==> config.mk <==
export PLATFORM = ihp-sg13g2
export DESIGN_NAME = result_accumulator
export DESIGN_NICKNAME = d
export VERILOG_FILES = /design/src/rtl/result_accumulator.sv
export SDC_FILE = /design/constraint.sdc
export NUM_CORES = 1
export LEC_CHECK = 0
export ABC_AREA = 1
export CORE_UTILIZATION = 50
export CTS_BUF_LIST = sg13g2_buf_4
export DETAILED_ROUTE_END_ITERATION = 8
export DONT_BUFFER_PORTS = 1
export PLACE_DENSITY = 0.66
export RECOVER_POWER = 50
export SLEW_MARGIN = 20
export SYNTH_ARGS = -nofsm -noshare
export SYNTH_HDL_FRONTEND = slang
export SYNTH_SLANG_ARGS = --single-unit
==> constraint.sdc <==
create_clock -name clk -period 2.8 [get_ports clk]
set_input_delay 0.14 -clock clk [delete_from_list [all_inputs] [get_ports clk]]
set_output_delay 0.14 -clock clk [all_outputs]
set_load 0.1 [all_outputs]
==> src/rtl/result_accumulator.sv <==
// Modular group accumulator: sums `beats` input words mod q and presents the result over valid/ready.
// Optional RESULT_ACC_NEGATE_EN adds an in_neg input that subtracts in_data instead of adding it.
`ifndef DATA_SIZE_ARB
`define DATA_SIZE_ARB 14
`endif

module result_accumulator #(
  parameter int DATA_SIZE_ARB = `DATA_SIZE_ARB,
  parameter int BEAT_W        = 8
) (
  input  logic                     clk,
  input  logic                     reset,
  input  logic [DATA_SIZE_ARB-1:0] modulus,
  input  logic [BEAT_W-1:0]        beats,
  input  logic                     in_valid,
  output logic                     in_ready,
  input  logic [DATA_SIZE_ARB-1:0] in_data,
`ifdef RESULT_ACC_NEGATE_EN
  input  logic                     in_neg,
`endif
  output logic                     out_valid,
  input  logic                     out_ready,
  output logic [DATA_SIZE_ARB-1:0] out_data,
  output logic [1:0]               dbg_state
);

  // Handshake: a word moves on a rising edge only when its valid and ready are both high;
  // valid never waits on ready, and out_data/out_valid hold steady until taken.
  typedef enum logic [1:0] {
    IDLE  = 2'd0,
    ACCUM = 2'd1,
    HOLD  = 2'd2
  } state_t;

  localparam int W = DATA_SIZE_ARB;

  state_t              state, state_n;
  logic [W-1:0]        acc, acc_n;
  logic [BEAT_W-1:0]   rem, rem_n;
  logic                out_valid_n;
  logic [W-1:0]        out_data_n;

  logic                accept;
  logic [W-1:0]        first_val;
  logic [W-1:0]        step_val;
  logic [W:0]          sum;
  logic [W+1:0]        diff;
  logic [W-1:0]        add_val;
  logic                unused_bits;

  assign in_ready  = !out_valid || out_ready;
  assign accept    = in_valid && in_ready;
  assign dbg_state = state;

  // Conditional subtract keeps acc + in_data (< 2q) fully reduced.
  assign sum         = {1'b0, acc} + {1'b0, in_data};
  assign diff        = {1'b0, sum} - {2'b00, modulus};
  assign add_val     = diff[W+1] ? sum[W-1:0] : diff[W-1:0];
  assign unused_bits = diff[W];

`ifdef RESULT_ACC_NEGATE_EN
  logic [W:0]   sdiff;
  logic [W-1:0] sub_val;

  assign sdiff     = {1'b0, acc} - {1'b0, in_data};
  assign sub_val   = sdiff[W] ? (sdiff[W-1:0] + modulus) : sdiff[W-1:0];
  assign first_val = (in_neg && (in_data != '0)) ? (modulus - in_data) : (in_neg ? '0 : in_data);
  assign step_val  = in_neg ? sub_val : add_val;
`else
  assign first_val = in_data;
  assign step_val  = add_val;
`endif

  always_comb begin
    state_n     = state;
    acc_n       = acc;
    rem_n       = rem;
    out_valid_n = out_valid;
    out_data_n  = out_data;
    unique case (state)
      IDLE, HOLD: begin
        if (state == HOLD && out_ready) begin
          out_valid_n = 1'b0;
          state_n     = IDLE;
        end
        // A first beat may arrive in the same cycle the held result is taken.
        if (accept) begin
          acc_n = first_val;
          if (beats <= BEAT_W'(1)) begin
            rem_n       = '0;
            out_data_n  = first_val;
            out_valid_n = 1'b1;
            state_n     = HOLD;
          end else begin
            rem_n       = beats - BEAT_W'(1);
            out_valid_n = 1'b0;
            state_n     = ACCUM;
          end
        end
      end
      ACCUM: begin
        if (accept) begin
          acc_n = step_val;
          if (rem <= BEAT_W'(1)) begin
            rem_n       = '0;
            out_data_n  = step_val;
            out_valid_n = 1'b1;
            state_n     = HOLD;
          end else begin
            rem_n = rem - BEAT_W'(1);
          end
        end
      end
      default: state_n = IDLE;
    endcase
  end

  always_ff @(posedge clk) begin
    if (reset) begin
      state     <= IDLE;
      acc       <= '0;
      rem       <= '0;
      out_valid <= 1'b0;
      out_data  <= '0;
    end else begin
      state     <= state_n;
      acc       <= acc_n;
      rem       <= rem_n;
      out_valid <= out_valid_n;
      out_data  <= out_data_n;
    end
  end

endmodule

==> results of run 1 <==
==> state kept, by name, indices dropped and copies added, names as in the netlist <==
name / cells
out_valid: 1
dbg_state: 2
acc: 14
rem: 8
out_data: 14
==> final cells by class <==
class                   instances  area, sq um
clock inverters                 1         5.44
repair buffers                 61          477
tie cells                      39          283
inverters                      64          356
clock buffers                   9          131
multi-input cells             403         3650
fillers                       711         4860
flip-flops and latches         39         1910
==> worst min path at each step <==
stage	endpoint	start
2_1_floorplan	rem[7]	rem[7]
3_3_place_gp	dbg_state[0]	reset
3_5_place_dp	dbg_state[1]	reset
4_1_cts	acc[5]	in_data[5]
5_1_grt	acc[5]	in_data[5]
6_report	acc[5]	in_data[5]
==> through the flow <==
| stage | area (sq um) | setup slack [ns] |
|---|---|---|
| floorplan | 6420 | 0.594 |
| global placement | 6360 | 0.183 |
| detailed placement | 6360 | 0.116 |
| CTS | 6510 | 0.0771 |
| global route | 6820 | -0.0119 |
| finish | 6820 | 0.222 |
==> layer usage <==
layer	GRT usage (%)	vias to the layer above	part of all wire, %
Metal5	0	-	0
Metal4	0	0	2.6
Metal3	12.5	48	43
Metal2	18.9	1425	54
Metal1	-	1848	-
==> repair_timing <==
action,in CTS,in global routing
gates resized for setup,0,11
hold buffers,1,0
setup buffers,0,37
hold endpoints to repair,7,0
endpoints found under the setup margin,0,28
==> kinds of logic (layout without fill, tap and decap cells) <==
group / count (synthesis) / in the layout / synth area share (%)
DFF: 39 / 39 / 31.1
and+or+nand+nor: 285 / 285 / 38.6
other: 1 / 39 / 0.118
AOI/OAI and AO/OA: 94 / 94 / 14.9
xor gates and xnor gates: 24 / 24 / 5.67
buffers and inverters: 80 / 135 / 9.65
==> power by group through the flow <==
stage / clock, mW / sequential (mW) / combinational [mW]
floorplan: 0 / 0.925 / 0.438
global placement: 0 / 0.929 / 0.497
detailed placement: 0 / 0.930 / 0.505
CTS: 0.253 / 0.921 / 0.510
global route: 0.281 / 0.925 / 0.657
finish: 0.250 / 0.920 / 0.582
==> placed cells by master (no fill, tap or decap), types with 15 or more instances in the layout <==
master,n
sg13g2_dfrbpq_1,37
sg13g2_nand2_2,26
sg13g2_buf_1,57
sg13g2_nand3_1,21
sg13g2_tiehi,39
sg13g2_nor2_1,59
sg13g2_a21oi_1,32
sg13g2_nand2b_1,16
sg13g2_xnor2_1,15
sg13g2_nand2_1,107
sg13g2_inv_1,63
sg13g2_o21ai_1,48
sg13g2_nor3_1,25
==> results.sh, run 1 <==
export IMPL_cellLeakagePower_nw=322
export IMPL_die_area_sq_um=21300
export IMPL_crit_start="acc[1]"
export IMPL_yosys_cell_count_top_type="sg13g2_nand2_1"
export IMPL_worst_r2r_path_depth=32
export IMPL_number_of_buffers_created_by_cts=9
export IMPL_utilization_pct=58.4
export IMPL_synth_top_cells_by_area="sg13g2_dfrbpq_1 (31%), sg13g2_nand2_1 (13%), sg13g2_nor2_1 (7.2%), sg13g2_o21ai_1 (7.1%), sg13g2_inv_1 (5.5%)"
export IMPL_maxCapViolations=0
export IMPL_post_synth_most_frequent_cells="sg13g2_nand2_1 (110), sg13g2_inv_1 (62), sg13g2_nor2_1 (61)"
export IMPL_post_place_cells=568
export IMPL_synth_cell_types=33
export IMPL_standard_cell_with_the_maximum_stage_delay_on_the_critical_path="sg13g2_dfrbpq_2"
export IMPL_finish_cell_count_without_fillers=616
export IMPL_reg2reg_from="acc[1]"
export IMPL_min_delay_path_class="primary input to flop"
export IMPL_worst_path_buf_inv=21
export IMPL_gr_total_overflow=0
export IMPL_synthesis_area_sq_um=6150
export IMPL_total_core_area_sq_um=11700
export IMPL_power_switching_mw=0.578
export IMPL_clk_latency_ns=0.23
export IMPL_nWellTaps=0
export IMPL_ir_drop_mv=2.44
export IMPL_syn_area_per_cell_sq_um=11.8
export IMPL_cts_htree_levels=3
export IMPL_fp_dieH_microns=146
export IMPL_route_antenna_remaining_nets=0
export IMPL_crit_arrival_ns=2.69
export IMPL_clkPwrFrac_pct=14.3
export IMPL_tightest_slew_ns=0.512
export IMPL_antenna_found_initial=0
export IMPL_tritoncts="built"
export IMPL_rrSetupSlack_ns=0.22
export IMPL_cp_common_cell="sg13g2_buf_1"
export IMPL_clockRootBuffer="sg13g2_buf_4"
export IMPL_post_synth_top_area_fraction_pct=31.1
export IMPL_worstSetupPathType="flop to flop"
export IMPL_timing_setup_tns_ns=0
export IMPL_max_stage_delay_ns=0.22
export IMPL_grt_use_total_pct=7.66
export IMPL_layout_drive_gt1_share_pct=10.1
export IMPL_report_final_slew_viol_count=0
export IMPL_finalClockSkew_ns=0.00842
export IMPL_clk_pin_slew_worst_paths_ns=0.05
export IMPL_p_per_area_nw_per_um2=257
export IMPL_maxClockFrequency_ghz=0.388
export IMPL_sequentialPowerShare_pct=52.5
export IMPL_timing_hold_ws_ns=0.103
export IMPL_vias_in_the_first_global_route=3276
export IMPL_worst_setup_path_endpoint="out_data[3]"
export IMPL_startpoint_type="flop"
export IMPL_metal4_wirelength_microns=312
export IMPL_place_gp_congestion=0.498
export IMPL_internal_power_mw=1.17
export IMPL_grt_start_max_net_pins=9
export IMPL_detail_route_drc_violations=0
export IMPL_synth_seq_cells=39
export IMPL_dr_first_iter_drc_count=148
export IMPL_final_net_count=657
export IMPL_dp_hpwl_microns=9640
export IMPL_wirelength_metal2_microns=6560
export IMPL_critical_path_cell_count=32
export IMPL_syn_inst=523
export IMPL_power_mw=1.75
export IMPL_dr_pass1_iters=6
export IMPL_portBuffers=0
export IMPL_wirelength_microns=12100
export IMPL_grt_first_pass_wirelength_microns=19000
export IMPL_wl_per_cell_microns=19.7
export IMPL_synth_area_leader_cell="sg13g2_dfrbpq_1"
export IMPL_hold_path_depth=2
export IMPL_rr_endpoint="out_data[3]"
export IMPL_crit_required_ns=2.91
export IMPL_ios=58
export IMPL_worstSetupEndpointType="flop"
export IMPL_start_util_pct=52.6
export IMPL_max_fanout_violation_count=0
export IMPL_switching_share_pct=33.0
export IMPL_post_drt_via_cell_ratio=5.39
export IMPL_ys_warn_count=1
export IMPL_routed_wl_metal3_microns=5260
export IMPL_clockBufferDepth=2
export IMPL_share_comb_of_total_power_pct=33.2
export IMPL_cts_sinks=39
export IMPL_setup_violating_endpoint_count_in_the_final_report=0
export IMPL_timing_final_crit_share_pct=92.1
export IMPL_num_rows=28
export IMPL_number_of_diodes=0
export IMPL_crit_fanout=5
export IMPL_path_delay_family="buffers and inverters"
export IMPL_ys_seq_area_share_pct=31.1
export IMPL_period_minus_slack_ns=2.58
export IMPL_die_w_microns=146
export IMPL_area_growth_synth_to_final_pct=11.0
export IMPL_worst_relative_slew_slack_pct=79.6
export IMPL_route_vias_total=3321
export IMPL_synth_top_flop_cell="sg13g2_dfrbpq_1"
export IMPL_result_of_the_run="completed"
export IMPL_timing_hold_violations_final=0
(Power assumes the default switching activity.)
==> run 2, diff against run 1 <==
- CORE_MARGIN: not set -> 20
- CORE_UTILIZATION: 50 -> 46
- PLACE_DENSITY: 0.66 -> not set
==> results.sh, run 2 (synthesis results as in run 1) <==
export IMPL_worst_path_buf_inv=1
export IMPL_hold_path_depth=2
export IMPL_power_switching_mw=0.564
export IMPL_report_final_slew_viol_count=0
export IMPL_worst_r2r_path_depth=24
export IMPL_worst_relative_slew_slack_pct=79.6
export IMPL_vias_in_the_first_global_route=3059
export IMPL_antenna_found_initial=0
export IMPL_result_of_the_run="completed"
export IMPL_fillCellCount=817
export IMPL_ios=58
export IMPL_grt_setup_unrepaired="false"
export IMPL_metal4_wirelength_microns=142
export IMPL_multi_input_combinational_cell_area_sq_um=3640
export IMPL_wirelength_metal2_microns=6380
export IMPL_share_comb_of_total_power_pct=31.7
export IMPL_die_w_microns=156
export IMPL_standard_cell_with_the_maximum_stage_delay_on_the_critical_path="sg13g2_dfrbpq_1"
export IMPL_rrSetupSlack_ns=0.24
export IMPL_most_common_layout_cells="sg13g2_nand2_1 (108), sg13g2_inv_1 (63), sg13g2_nor2_1 (61)"
export IMPL_layout_cell_area_non_filler_sq_um=6610
export IMPL_area_growth_synth_to_final_pct=7.53
export IMPL_holdPathEnd="acc[5]"
export IMPL_rr_endpoint="out_data[4]"
export IMPL_gr_total_overflow=0
export IMPL_period_minus_slack_ns=2.56
export IMPL_final_net_count=630
export IMPL_grt_first_pass_wirelength_microns=18600
export IMPL_layout_drive_gt1_share_pct=9.68
export IMPL_routed_wl_metal3_microns=5560
export IMPL_place_gp_congestion=0.537
export IMPL_tritoncts="built"
export IMPL_portBuffers=0
export IMPL_post_place_cells=565
export IMPL_timing_hold_worst_start="in_data[5]"
export IMPL_max_stage_delay_ns=0.22
export IMPL_total_core_area_sq_um=12600
export IMPL_dr_first_iter_drc_count=176
export IMPL_crit_required_ns=2.91
export IMPL_post_dp_cell_area_sq_um=6340
export IMPL_number_of_diodes=0
export IMPL_max_fanout_violation_count=0
export IMPL_clk_pin_slew_worst_paths_ns=0.04
export IMPL_finish_cell_count_without_fillers=589
export IMPL_finalClockSkew_ns=0.00555
export IMPL_tightest_slew_ns=0.511
export IMPL_cts_sinks=39
export IMPL_cellLeakagePower_nw=388
export IMPL_wirelength_microns=12100
export IMPL_detail_route_drc_violations=0
export IMPL_dr_pass1_iters=4
export IMPL_clockBufferDepth=2
export IMPL_layout_commonest_cell="sg13g2_nand2_1"
export IMPL_startpoint_type="flop"
export IMPL_timing_hold_violations_final=0
export IMPL_path_delay_family="simple AND/OR/NAND/NOR gates"
export IMPL_maxCapViolations=0
export IMPL_number_of_buffers_created_by_cts=9
export IMPL_num_rows=29
export IMPL_timing_setup_tns_ns=0
export IMPL_p_per_area_nw_per_um2=259
export IMPL_start_util_pct=48.7
export IMPL_switching_share_pct=32.9
export IMPL_route_antenna_remaining_nets=0
export IMPL_route_vias_total=3205
export IMPL_ir_drop_mv=3.18
export IMPL_crit_fanout=8
export IMPL_internal_power_mw=1.15
export IMPL_fp_dieH_microns=156
export IMPL_reg_top3="acc x14, out_data x14, rem x8"
export IMPL_sequentialPowerShare_pct=53.7
export IMPL_post_drt_via_cell_ratio=5.44
export IMPL_clkPwrFrac_pct=14.6
export IMPL_dp_hpwl_microns=9960
export IMPL_grt_use_total_pct=6.79
export IMPL_worstPathCellList="nand2_2 > o21ai_1 > nand2_2 > nand3_1 > nand3_1 > nand2b_2 > nand4_1 > nand2_2 > nand3_1 > nand2_2 > nand3_1 > nand2_2 > nand2_2 > xnor2_1 > nor2_2 > nor2_1 > nand2_2 > nand3_1 > nand2_2 > buf_4 > o21ai_1 > nor2_2 > nor3_1 > nor2_1"
export IMPL_worstSetupEndpointType="flop"
export IMPL_clk_latency_ns=0.23
export IMPL_timing_final_crit_share_pct=91.5
export IMPL_grt_start_max_net_pins=9
export IMPL_nWellTaps=0
export IMPL_maxClockFrequency_ghz=0.390
export IMPL_crit_arrival_ns=2.68
export IMPL_cp_common_cell="sg13g2_nand2_2"
export IMPL_worstSetupPathType="flop to flop"
export IMPL_die_area_sq_um=24200
export IMPL_clockRootBuffer="sg13g2_buf_4"
export IMPL_setup_violating_endpoint_count_in_the_final_report=0
export IMPL_cts_htree_levels=3
export IMPL_seqCellArea_sq_um=1910
export IMPL_reg2reg_from="acc[0]"
export IMPL_min_delay_path_class="primary input to flop"
export IMPL_wl_per_cell_microns=20.5
run 2: cell count changes in the layout (fill, tap and decap cells not counted), sizes merged:
| cell | change |
|---|---|
| buf | -27 |
run 2: cell type report:
class	count	share of cell area, %
tie	39	4.28
sequential	39	28.9
clock buffer	9	1.98
multi-input combinational	403	55.1
timing repair buffer	34	4.23
inverter	64	5.38
clock inverter	1	0.0823
run 2: per-stage QoR:
stage          utilization (%)  hold slack (ns)  setup WS (ns)  power, mW
3_3_place_gp              50.2            0.197          0.248       1.43
2_1_floorplan                -            0.291          0.594       1.36
5_1_grt                   52.3           0.0948        0.00260       1.82
6_report                  52.3            0.105          0.237       1.71
3_5_place_dp              50.2            0.198          0.195       1.44
4_1_cts                   51.4            0.101          0.171       1.69
run 2: layer usage:
metal   up-vias  part of all wire (%)  global-route usage (%)
Metal2     1368                    53                    16.5
Metal5        -                     0                       0
Metal1     1797                     -                       -
Metal3       40                    46                    11.3
Metal4        0                   1.2                       0
run 2: worst reg2reg max path: stages (launching register included):
cell and delay [ns]:
sg13g2_dfrbpq_1 0.22, sg13g2_nand2_2 0.07, sg13g2_o21ai_1 0.11, sg13g2_nand2_2 0.09, sg13g2_nand3_1 0.09, sg13g2_nand3_1 0.14
sg13g2_nand2b_2 0.06, sg13g2_nand4_1 0.18, sg13g2_nand2_2 0.07, sg13g2_nand3_1 0.13, sg13g2_nand2_2 0.06, sg13g2_nand3_1 0.12
sg13g2_nand2_2 0.06, sg13g2_nand2_2 0.05, sg13g2_xnor2_1 0.13, sg13g2_nor2_2 0.06, sg13g2_nor2_1 0.08, sg13g2_nand2_2 0.07
sg13g2_nand3_1 0.06, sg13g2_nand2_2 0.13, sg13g2_buf_4 0.14, sg13g2_o21ai_1 0.12, sg13g2_nor2_2 0.06, sg13g2_nor3_1 0.09
sg13g2_nor2_1 0.05
run 2: worst max-delay path by stage:
stage / start / endpoint / slack, ns / cells after the start
floorplan: acc[0] / out_data[3] / 0.59 / 24
global placement: acc[1] / out_data[2] / 0.25 / 25
detailed placement: acc[1] / out_data[4] / 0.19 / 24
CTS: acc[1] / out_data[2] / 0.17 / 25
global route: acc[0] / out_data[2] / 0.003 / 26
finish: acc[0] / out_data[4] / 0.24 / 24
run 2: what timing repair did:
item | in CTS | in global routing
hold endpoints to repair | 7 | 0
hold buffers | 1 | 0
setup buffers | 0 | 13
resized for setup | 0 | 5
setup endpoints to repair | 0 | 20
run 2: power groups by stage:
stage / combinational, mW / clock, mW / sequential [mW]
4_1_cts: 0.511 / 0.258 / 0.922
3_5_place_dp: 0.507 / 0 / 0.931
6_report: 0.543 / 0.250 / 0.920
2_1_floorplan: 0.438 / 0 / 0.925
3_3_place_gp: 0.497 / 0 / 0.930
5_1_grt: 0.607 / 0.284 / 0.925
